==> src/rtl/cmp_pkg.sv <==
// Shared encodings and helpers for the chunked sequential magnitude comparator.
package cmp_pkg;

  localparam int unsigned OP_W  = 3;
  localparam int unsigned ST_W  = 2;

  localparam logic [OP_W-1:0] CMP_GT = 3'd0;
  localparam logic [OP_W-1:0] CMP_GE = 3'd1;
  localparam logic [OP_W-1:0] CMP_LT = 3'd2;
  localparam logic [OP_W-1:0] CMP_LE = 3'd3;
  localparam logic [OP_W-1:0] CMP_EQ = 3'd4;
  localparam logic [OP_W-1:0] CMP_NE = 3'd5;

  localparam logic [ST_W-1:0] IDLE = 2'd0;
  localparam logic [ST_W-1:0] SCAN = 2'd1;
  localparam logic [ST_W-1:0] DONE = 2'd2;

  // Chunk index width; never zero even when there is a single chunk.
  function automatic int unsigned idx_width(input int unsigned nchunk);
    return (nchunk <= 1) ? 1 : $clog2(nchunk);
  endfunction

  localparam int unsigned CMP_IDX_W = idx_width(16 / 4);

  // Reserved encodings fall through to 0.
  function automatic logic map_op(input logic [OP_W-1:0] op, input logic gt,
                                  input logic eq, input logic lt);
    logic r;
    r = 1'b0;
    case (op)
      CMP_GT:  r = gt;
      CMP_GE:  r = gt | eq;
      CMP_LT:  r = lt;
      CMP_LE:  r = lt | eq;
      CMP_EQ:  r = eq;
      CMP_NE:  r = ~eq;
      default: r = 1'b0;
    endcase
    return r;
  endfunction

endpackage

==> src/rtl/cmp_seq_chunk_cmp.sv <==
// Combinational unsigned compare of one CHUNK-bit slice.
module chunk_cmp #(
  parameter int unsigned CHUNK = 4
) (
  input  logic [CHUNK-1:0] a,
  input  logic [CHUNK-1:0] b,
  output logic             gt,
  output logic             eq
);

  assign gt = (a > b);
  assign eq = (a == b);

endmodule

==> src/rtl/cmp_seq.sv <==
// Multi-cycle magnitude comparator: scans operands MSB chunk first and stops
// at the first differing chunk, with valid/ready on both sides.
module cmp_seq
  import cmp_pkg::*;
#(
  parameter int unsigned WIDTH = 16,
  parameter int unsigned CHUNK = 4
) (
  input  logic             clk,
  input  logic             rst_n,
  input  logic             in_valid,
  output logic             in_ready,
  input  logic [WIDTH-1:0] x,
  input  logic [WIDTH-1:0] y,
  input  logic             is_signed,
  input  logic [OP_W-1:0]  op,
  output logic             out_valid,
  input  logic             out_ready,
  output logic             o,
  output logic             gt,
  output logic             eq,
  output logic             lt
);

  localparam int unsigned NCHUNK = WIDTH / CHUNK;
  localparam int unsigned IDX_W  = idx_width(NCHUNK);

  logic [ST_W-1:0]  state_q, state_d;
  logic [WIDTH-1:0] xs_q, xs_d, ys_q, ys_d;
  logic [OP_W-1:0]  op_q, op_d;
  logic [IDX_W-1:0] idx_q, idx_d;
  logic             out_valid_q, out_valid_d;
  logic             o_q, o_d, gt_q, gt_d, eq_q, eq_d, lt_q, lt_d;

  logic [CHUNK-1:0] a_chunk, b_chunk;
  logic             c_gt, c_eq;

  assign a_chunk = xs_q[32'(idx_q) * CHUNK +: CHUNK];
  assign b_chunk = ys_q[32'(idx_q) * CHUNK +: CHUNK];

  chunk_cmp #(.CHUNK(CHUNK)) u_chunk_cmp (
    .a  (a_chunk),
    .b  (b_chunk),
    .gt (c_gt),
    .eq (c_eq)
  );

  // Next-state and datapath update.
  always_comb begin
    state_d     = state_q;
    xs_d        = xs_q;
    ys_d        = ys_q;
    op_d        = op_q;
    idx_d       = idx_q;
    out_valid_d = out_valid_q;
    o_d         = o_q;
    gt_d        = gt_q;
    eq_d        = eq_q;
    lt_d        = lt_q;
    case (state_q)
      IDLE: begin
        if (in_valid) begin
          // Flipping the sign bit maps two's-complement order onto unsigned order.
          xs_d            = x;
          xs_d[WIDTH-1]   = x[WIDTH-1] ^ is_signed;
          ys_d            = y;
          ys_d[WIDTH-1]   = y[WIDTH-1] ^ is_signed;
          op_d            = op;
          idx_d           = IDX_W'(NCHUNK - 1);
          state_d         = SCAN;
        end
      end
      SCAN: begin
        if (!c_eq) begin
          gt_d        = c_gt;
          lt_d        = ~c_gt;
          eq_d        = 1'b0;
          o_d         = map_op(op_q, c_gt, 1'b0, ~c_gt);
          out_valid_d = 1'b1;
          state_d     = DONE;
        end else if (idx_q == '0) begin
          gt_d        = 1'b0;
          lt_d        = 1'b0;
          eq_d        = 1'b1;
          o_d         = map_op(op_q, 1'b0, 1'b1, 1'b0);
          out_valid_d = 1'b1;
          state_d     = DONE;
        end else begin
          idx_d = idx_q - IDX_W'(1);
        end
      end
      DONE: begin
        if (out_ready) begin
          out_valid_d = 1'b0;
          state_d     = IDLE;
        end
      end
      default: begin
        out_valid_d = 1'b0;
        state_d     = IDLE;
      end
    endcase
  end

  always_ff @(posedge clk or negedge rst_n) begin
    if (!rst_n) begin
      state_q     <= IDLE;
      xs_q        <= '0;
      ys_q        <= '0;
      op_q        <= '0;
      idx_q       <= '0;
      out_valid_q <= 1'b0;
      o_q         <= 1'b0;
      gt_q        <= 1'b0;
      eq_q        <= 1'b0;
      lt_q        <= 1'b0;
    end else begin
      state_q     <= state_d;
      xs_q        <= xs_d;
      ys_q        <= ys_d;
      op_q        <= op_d;
      idx_q       <= idx_d;
      out_valid_q <= out_valid_d;
      o_q         <= o_d;
      gt_q        <= gt_d;
      eq_q        <= eq_d;
      lt_q        <= lt_d;
    end
  end

  assign in_ready  = (state_q == IDLE);
  assign out_valid = out_valid_q;
  assign o         = o_q;
  assign gt        = gt_q;
  assign eq        = eq_q;
  assign lt        = lt_q;

endmodule
==> config.mk <==
export PLATFORM = asap7
export DESIGN_NAME = cmp_seq
export DESIGN_NICKNAME = d
export VERILOG_FILES = /design/src/rtl/cmp_pkg.sv /design/src/rtl/cmp_seq_chunk_cmp.sv /design/src/rtl/cmp_seq.sv
export SDC_FILE = /design/constraint.sdc
export NUM_CORES = 1
export LEC_CHECK = 0
export ABC_AREA = 1
export BUFFER_PORTS_ARGS = -buffer_cell BUFx4_ASAP7_75t_R
export CAP_MARGIN = 20
export CORE_MARGIN = 1
export CORE_UTILIZATION = 40
export CORNER = BC
export DETAILED_ROUTE_END_ITERATION = 6
export SLEW_MARGIN = 10
export SYNTH_ARGS = -nofsm -noshare
export SYNTH_HDL_FRONTEND = slang
export SYNTH_SLANG_ARGS = --single-unit
==> constraint.sdc <==
# times in ps, capacitances in fF
create_clock -name clk -period 473 [get_ports clk]
set_clock_uncertainty 20 [all_clocks]
set_input_delay 70.95 -clock clk [delete_from_list [all_inputs] [get_ports clk]]
set_output_delay 70.95 -clock clk [all_outputs]
set_load 5 [all_outputs]
Word-level counts from Yosys, hierarchy flattened

Index checks and enable logic that the tools add are counted.

Bits in registers: 44
Input port bits: 40
Output and inout bits: 6

Reduce and logical (&&, ||, !) cells: 12
Mux-type cells: 21
Equality and inequality tests: 14
Order comparisons: 1
Bitwise operators: 4
Shift-type cells: 2
Add/sub/neg operators: 1

Operator list:

| cell               | count |
|---|---|
| $shiftx 16x5->4    | 2 |
| $mux 2             | 7 |
| $mux 1             | 10 |
| $ne 2x2->1 const B | 4 |
| $eq 3x2->1 const B | 2 |
| $eq 3x3->1 const B | 2 |
| $pmux 1 s3         | 2 |
| $pmux 2 s3         | 1 |
| $reduce_and 3->1   | 2 |
| $eq 4x4->1         | 1 |
| $gt 4x4->1         | 1 |
| $logic_not 2->1    | 2 |
| $pmux 2 s2         | 1 |
| $reduce_and 2->1   | 2 |
| $reduce_and 4->1   | 1 |
| $reduce_or 2->1    | 2 |
| $eq 3x1->1 const B | 1 |
| $logic_not 3->1    | 1 |
| $ne 3x3->1 const B | 1 |
| $reduce_or 3->1    | 1 |
| $eq 2x1->1 const B | 1 |
| $eq 2x2->1 const B | 1 |
| $ne 2x1->1 const B | 1 |
| $not 1->1          | 2 |
| 3 further kinds    | 4 |

Depth between registers and ports, before layout

Gate-level depths: netlist of the first run.

Depth in word-level cells: 5
Gate-level depth with buffers: 15
Mapped depth without buffers: 13

Cells and area by module

A second synthesis of the first run with hierarchy kept.

Cell total of the unflattened synthesis: 244
Area total of the unflattened synthesis: 35.007 µm²

By module, submodules not included:

| module    | cells an instance | instances | area each (µm²) | seq. area each (µm²) |
|---|---|---|---|---|
| cmp_seq   | 220               | 1         | 32.499          | 16.680 |
| chunk_cmp | 24                | 1         | 2.508           | 0.000 |

Worst setup path before layout of the first run

No wires, ideal clock.

Path type: reg2reg
From: reg idx_q[0]
To: reg out_valid_q (netlist: out_valid)
Path slack: 224.2 ps
Data required time: 438.3 ps
Cell stages (with the launch flop): 13
Period minus slack after synthesis: 248.8 ps
Library setup time: 14.7 ps
Path buffers: 2
Arrival time: 214.1 ps
Path through: DFFASRHQNx1 BUFx6f BUFx12f AOI21x1 NAND2x1 NAND2x2 XNOR2x2 NAND2x2 NOR3x2 NAND2x2 NAND2x2 INVx2 AO21x2

Longest elaborated chain between the ends: 4
Elaborated cells between the ends (all ways): 8
Those cells by class: eq/ne (2); shift (2); mux (2); reduce/logical (2)

Ends and longest elaborated chain:

| element                                                                | line                         | RTL |
|---|---|---|
| start, declared                                                        | cmp_seq.sv:31                | `logic [IDX_W-1:0] idx_q, idx_d;` |
| start signal, assigned                                                 | cmp_seq.sv:122               | `idx_q <= idx_d;` |
| $shiftx 16x5->4, on equally long branches                              | cmp_seq.sv:38, cmp_seq.sv:39 |  |
| $eq 4x4->1                                                             | cmp_seq_chunk_cmp.sv:12      | `assign eq = (a == b);` |
| $ne 3x3->1 (no source line) / $mux 1 (equally long branches)           | n/a                          |  |
| $reduce_and 3->1 (no source line) / $pmux 1 s3 (equally long branches) | n/a                          |  |
| end signal, assigned                                                   | cmp_seq.sv:123               | `out_valid_q <= out_valid_d;` |
| end, declared                                                          | cmp_seq.sv:32                | `logic out_valid_q, out_valid_d;` |

Parallel ways exist; a longest one is shown, timed or not.
A chain may end at the register's enable or synchronous reset.

Final worst setup path of the first run

From: reg idx_q[1]
To: reg idx_q[0]

Longest elaborated chain between the ends: 4
Elaborated cells between the ends (all ways): 7
Those cells by class: eq/ne (3); shift (2); reduce/logical (2)

Ends and longest elaborated chain:

| element                                   | line |
|---|---|
| $shiftx 16x5->4, on equally long branches | cmp_seq.sv:38, cmp_seq.sv:39 |
| $eq 4x4->1                                | cmp_seq_chunk_cmp.sv:12 |
| $ne 2x2->1 (no source line)               | n/a |
| $reduce_and 4->1 (no source line) *       | n/a |

Mark *: on every way between the ends. The rest lies on a longest branch, timed or not.

==> results_dict.tcl, run 1 <==
set metrics [dict create \
    wl_per_cell_um 1.48 \
    worstSetupPathType "reg2reg" \
    synth_most_common_cell "NOR2x1" \
    post-dp-hpwl_um 534 \
    final_util_pct 48.6 \
    synth_cells 299 \
    ys_seq_area_share_pct 40.5 \
    clock-root-buffer "BUFx2" \
    cts_tree "built" \
    cts.sinks 44 \
    io_buffers 45 \
    arrival_ps 320 \
    synth_flop_cell "DFFASRHQNx1" \
    r2r_start "idx_q[1]" \
    setup_violations 0 \
    globalRouteOverflowTotal 0 \
    path_max_fanout 11 \
    cts_buffers 5 \
    fmax_ghz 3.18 \
    rsz0062_at_grt "no" \
    row_count 37 \
    synth.top_cell.area_share_pct 40.5 \
    setup.worst_path.end_class "register" \
    async_flop_share_pct 100 \
    area_growth_pct 19.3 \
    initial_utilization_pct 40.8 \
    antenna_cells 0 \
    slowest_delay_ps 84 \
    slew_headroom_pct 43.5 \
    first_global_vias 2580 \
    cts_resized 0 \
    place.gp.congestion 0.522 \
    synth_seq_cells 44 \
    ios 46 \
    max_cap_violations 0 \
    wirelength_um 675 \
    core_area_um2 101 \
    drcViolationCount 0 \
    cpMaxStageDelayCell "DFFASRHQNx1" \
    grt_max_degree 49 \
    final_hold_viol_count 0 \
    die_x_um 12.1 \
    yosysTopAreaCell "DFFASRHQNx1" \
    path_buf_inv 2 \
    clk_latency_ps 40 \
    synthTopCellsByArea "DFFASRHQNx1 41%, NOR2x1 14%, AO21x1 7.9%, NAND2x1 6.2%, OAI21x1 5.4%" \
    cts_buffer_depth 2 \
    nFillCells 565 \
    outcome "completed" \
    synthTopCellsByCount "65 x NOR2x1, 44 x DFFASRHQNx1, 37 x AO21x1" \
    r2r_cells 12 \
    setup_tns_ps 0 \
    die_area_um2 147 \
    hold_path.class "in2async" \
    grt_pass1_wl_um 1170 \
    cp-start-kind "register" \
    finalCritPeriodShare_pct 66.4 \
    avgSynthCellArea_um2 0.138 \
    synth_warnings 1 \
    synth_cell_type_count 27 \
    path_cells "BUFx3, AOI21x1, NAND2x1, INVx1, NOR2x2, NAND2x1, AOI21x1, NAND3x2, NOR2x1, AOI21x1, NAND2x1, OAI21x1" \
    r2r_end "idx_q[0]" \
    viasPerCell 5.51 \
    syn-cell-area_um2 41.1 \
    timing.hold.ws_ps 18.3 \
    cp.required_ps 479 \
    die_h_um 12.1 \
    worst_slew_pin_slew_ps 181 \
    finalNetCount 423 \
    report.final.slew_viol_count 0 \
    first_pass_iters 2 \
    period_needed_ps 314 \
    clkTransAtPathRegs_ps 29 \
    grt_use_total_pct 6.05 \
    drt_iter0_markers 74 \
    ant_nets 0 \
    cts.htree.levels 2 \
    hold_buffers 0 \
    post-cts-setup-buffer-count 0 \
    path_delay_family "flip-flops" \
    rrSetupSlack_ps 159 \
    layout-drive-gt1-share_pct 23.2 \
    vias 2520 \
]
## final cells by class
type	count	area (um2)	area share (%)
Multi-Input combinational cell	205	21.1	43.0
Sequential cell	44	16.7	34.0
Clock buffer	7	0.714	1.46
Tap cell	74	2.16	4.40
Timing Repair Buffer	48	4.86	9.89
Inverter	35	1.65	3.36
Tie cell	44	1.92	3.92
## cell usage in the layout, fill, tap and decap left out
| cell type | n |
|---|---|
| INVx2 | 1 |
| NAND3x1 | 1 |
| BUFx4 | 45 |
| BUFx8 | 2 |
| BUFx3 | 3 |
| OAI21x1 | 19 |
| AOI21x1 | 18 |
| NAND3x2 | 1 |
| XNOR2x2 | 1 |
| AND2x4 | 1 |
| XOR2x1 | 1 |
| AO21x2 | 3 |
| NOR2x1 | 65 |
| NAND2x2 | 11 |
| NAND2x1 | 29 |
| XOR2x2 | 3 |
| AO21x1 | 37 |
| TIEHIx1 | 44 |
| NOR3x2 | 1 |
| INVx1 | 33 |
| OA21x2 | 2 |
| AND3x2 | 1 |
| DFFASRHQNx1 | 44 |
| XNOR2x1 | 1 |
| AND3x1 | 2 |
| BUFx2 | 5 |
| AND2x2 | 2 |
| INVx8 | 1 |
| NOR2x2 | 6 |
## state kept, by name, indices dropped and copies added, names as in the netlist
signal     count
gt             1
xs_q          16
state_q        2
out_valid      1
o              1
eq             1
ys_q          16
lt             1
idx_q          2
op_q           3
## per-stage QoR
stage	std cells	setup slack, ps	area [um2]
2_1_floorplan	342	224	43.0
3_3_place_gp	450	170	48.4
3_5_place_dp	450	166	48.4
4_1_cts	457	162	49.1
5_1_grt	457	149	49.1
6_report	457	159	49.1
## routing by layer
metal  global-route usage (%)  share of wire, %  up-vias  wire length (um)
M7                          0                 0        -                 0
M6                          0                 0        0                 0
M5                       2.11               4.1        0                28
M4                       2.15               5.3       30                36
M3                       12.5                51       73               343
M2                       12.9                39     1367               266
M1                          -                 -     1050                 -
## kinds of logic (layout without fill, tap and decap cells)
kind of cell              count (synthesis)  count (layout)  synth area share, %
and+or+nand+nor                         120             120                 29.2
AOI/OAI and AO/OA                        79              79                 19.6
DFF                                      44              44                 40.5
other                                     1              44                0.106
xor gates and xnor gates                  6               6                 2.41
buffers and inverters                    49              90                 8.11
## worst register-to-register path: cells and delay by family, from the launching register on
family,cells,stage delay [ps]
and+or+nand+nor,6,84
DFF,1,84
AOI/OAI and AO/OA,4,60
buffers and inverters,2,52
## worst max-delay path by stage
stage / startpoint / to / slack, ps / cells past startpoint
2_1_floorplan: idx_q[0] / out_valid / 224 / 12
3_3_place_gp: idx_q[1] / idx_q[0] / 170 / 12
3_5_place_dp: idx_q[0] / idx_q[0] / 166 / 12
4_1_cts: idx_q[1] / idx_q[0] / 162 / 12
5_1_grt: idx_q[1] / idx_q[0] / 149 / 12
6_report: idx_q[1] / idx_q[0] / 159 / 12
Power of run 1 is not shown: default switching activity piles up to over one toggle a cycle in this logic, so the estimate is an artifact.
==> run 2, diff against run 1 <==
- clock period: 473 -> 320 ps (I/O delays scaled with it)
==> results_dict.tcl, run 2 (synthesized netlist as in run 1, its figures left out) <==
set metrics [dict create \
    outcome "completed" \
    rsz0062_at_grt "no" \
    drt_iter0_markers 37 \
    cts_buffer_depth 2 \
    top_regs "xs_q (16), ys_q (16), op_q (3)" \
    r2r_cells 11 \
    clock-root-buffer "BUFx2" \
    path_cells "INVx8, NAND2x1, NAND2x1, NAND2x1, XNOR2x2, NAND2x2, NOR3x2, NAND2x2, NAND2x2, INVx2, AO21x2" \
    wl_per_cell_um 1.44 \
    wl_m3_um 361 \
    rrSetupSlack_ps 25 \
    hold_path.class "in2reg" \
    cp.required_ps 328 \
    antenna_cells 0 \
    wl_m4_um 38 \
    ant_nets 0 \
    cts.htree.levels 2 \
    setup.worst_path.end_class "register" \
    grt_max_degree 45 \
    cts.sinks 44 \
    hold_buffers 6 \
    final_hold_viol_count 0 \
    hold_depth 2 \
    viasPerCell 5.44 \
    die_area_um2 147 \
    layout_common_cells "65 x NOR2x1, 45 x BUFx4, 44 x DFFASRHQNx1, 44 x TIEHIx1, 37 x AO21x1" \
    cts_buffers 5 \
    arrival_ps 303 \
    r2r_start "idx_q[0]" \
    clkTransAtPathRegs_ps 29 \
    finalCritPeriodShare_pct 92.2 \
    grt_pass1_wl_um 1190 \
    setup_violations 0 \
    row_count 37 \
    ios 46 \
    place.gp.congestion 0.555 \
    cts_tree "built" \
    first_global_vias 2608 \
    layout-drive-gt1-share_pct 29.5 \
    slowest_delay_ps 76 \
    drcViolationCount 0 \
    vias 2673 \
    cpMaxStageDelayCell "DFFASRHQNx1" \
    fmax_ghz 3.39 \
    first_pass_iters 2 \
    core_area_um2 101 \
    initial_utilization_pct 40.8 \
    cts_resized 0 \
    globalRouteOverflowTotal 0 \
    die_x_um 12.1 \
    dr.max_layer_used "M5" \
    die_h_um 12.1 \
    mostFrequentLayoutCell "NOR2x1" \
    post-dp-hpwl_um 546 \
    clk_latency_ps 41 \
    worst_slew_pin_slew_ps 91.0 \
    max_cap_violations 0 \
    area_growth_pct 25.6 \
    worstSetupPathType "reg2reg" \
    io_buffers 45 \
    finalNetCount 456 \
    grt_use_total_pct 6.20 \
    setup_tns_ps 0 \
    wirelength_um 709 \
    slew_headroom_pct 71.6 \
    cp-start-kind "register" \
    report.final.slew_viol_count 0 \
    min_from "op[0]" \
    post-cts-setup-buffer-count 0 \
    r2r_end "state_q[1]" \
    whs_endpoint "op_q[0]" \
    period_needed_ps 295 \
    wl_m2_um 278 \
    path_max_fanout 17 \
]
-- run 2: cell count changes in the layout (fill, tap and decap cells not counted) --
cell / previous run / this run
BUFx2: 5 / 36
BUFx3: 3 / 4
BUFx6f: 0 / 3
BUFx8: 2 / 1
-- run 2: critical path: cells and delay by family, from the launching register on --
kind | cells | cell delay, ps
AND/OR/NAND/NOR | 7 | 102
flip-flops | 1 | 76
buffers and inverters | 2 | 34
AO/OA/AOI/OAI | 1 | 13
XOR/XNOR | 1 | 32
-- run 2: layout make-up --
| cell class | count | area [um2] |
|---|---|---|
| clock buffer | 8 | 0.685 |
| fill | 580 | 49.2 |
| inverter | 35 | 1.65 |
| multi-input combinational | 205 | 21.1 |
| sequential | 44 | 16.7 |
| tap | 74 | 2.16 |
| tie | 44 | 1.92 |
| timing repair buffer | 81 | 7.49 |
-- run 2: metrics by stage --
step	setup slack [ps]	instances	util [%]	instance area [um2]	hold WS [ps]
finish	24.9	491	51.2	51.7	3.38
global route	14.1	491	51.2	51.7	0.278
floorplan	71.2	342	-	43.0	11.1
detailed placement	30.6	454	48.5	48.9	18.8
global placement	35.0	454	48.5	48.9	19.0
CTS	24.3	468	49.6	50.0	0.0536
-- run 2: worst max-delay path by stage --
stage | endpoint | slack, ps | startpoint | cells after the start
floorplan | out_valid | 71 | idx_q[0] | 12
global placement | state_q[1] | 35 | idx_q[0] | 11
detailed placement | out_valid | 31 | idx_q[0] | 11
CTS | out_valid | 24 | idx_q[0] | 11
global route | out_valid | 14 | idx_q[0] | 11
finish | state_q[1] | 25 | idx_q[0] | 11
-- run 2: metal layers --
| metal | track usage (%) | vias to the layer above |
|---|---|---|
| M7 | 0 | - |
| M6 | 0 | 0 |
| M5 | 2.14 | 0 |
| M4 | 2.10 | 32 |
| M3 | 12.6 | 81 |
| M2 | 13.5 | 1444 |
| M1 | - | 1116 |
Power of run 2 is left out for the same reason.
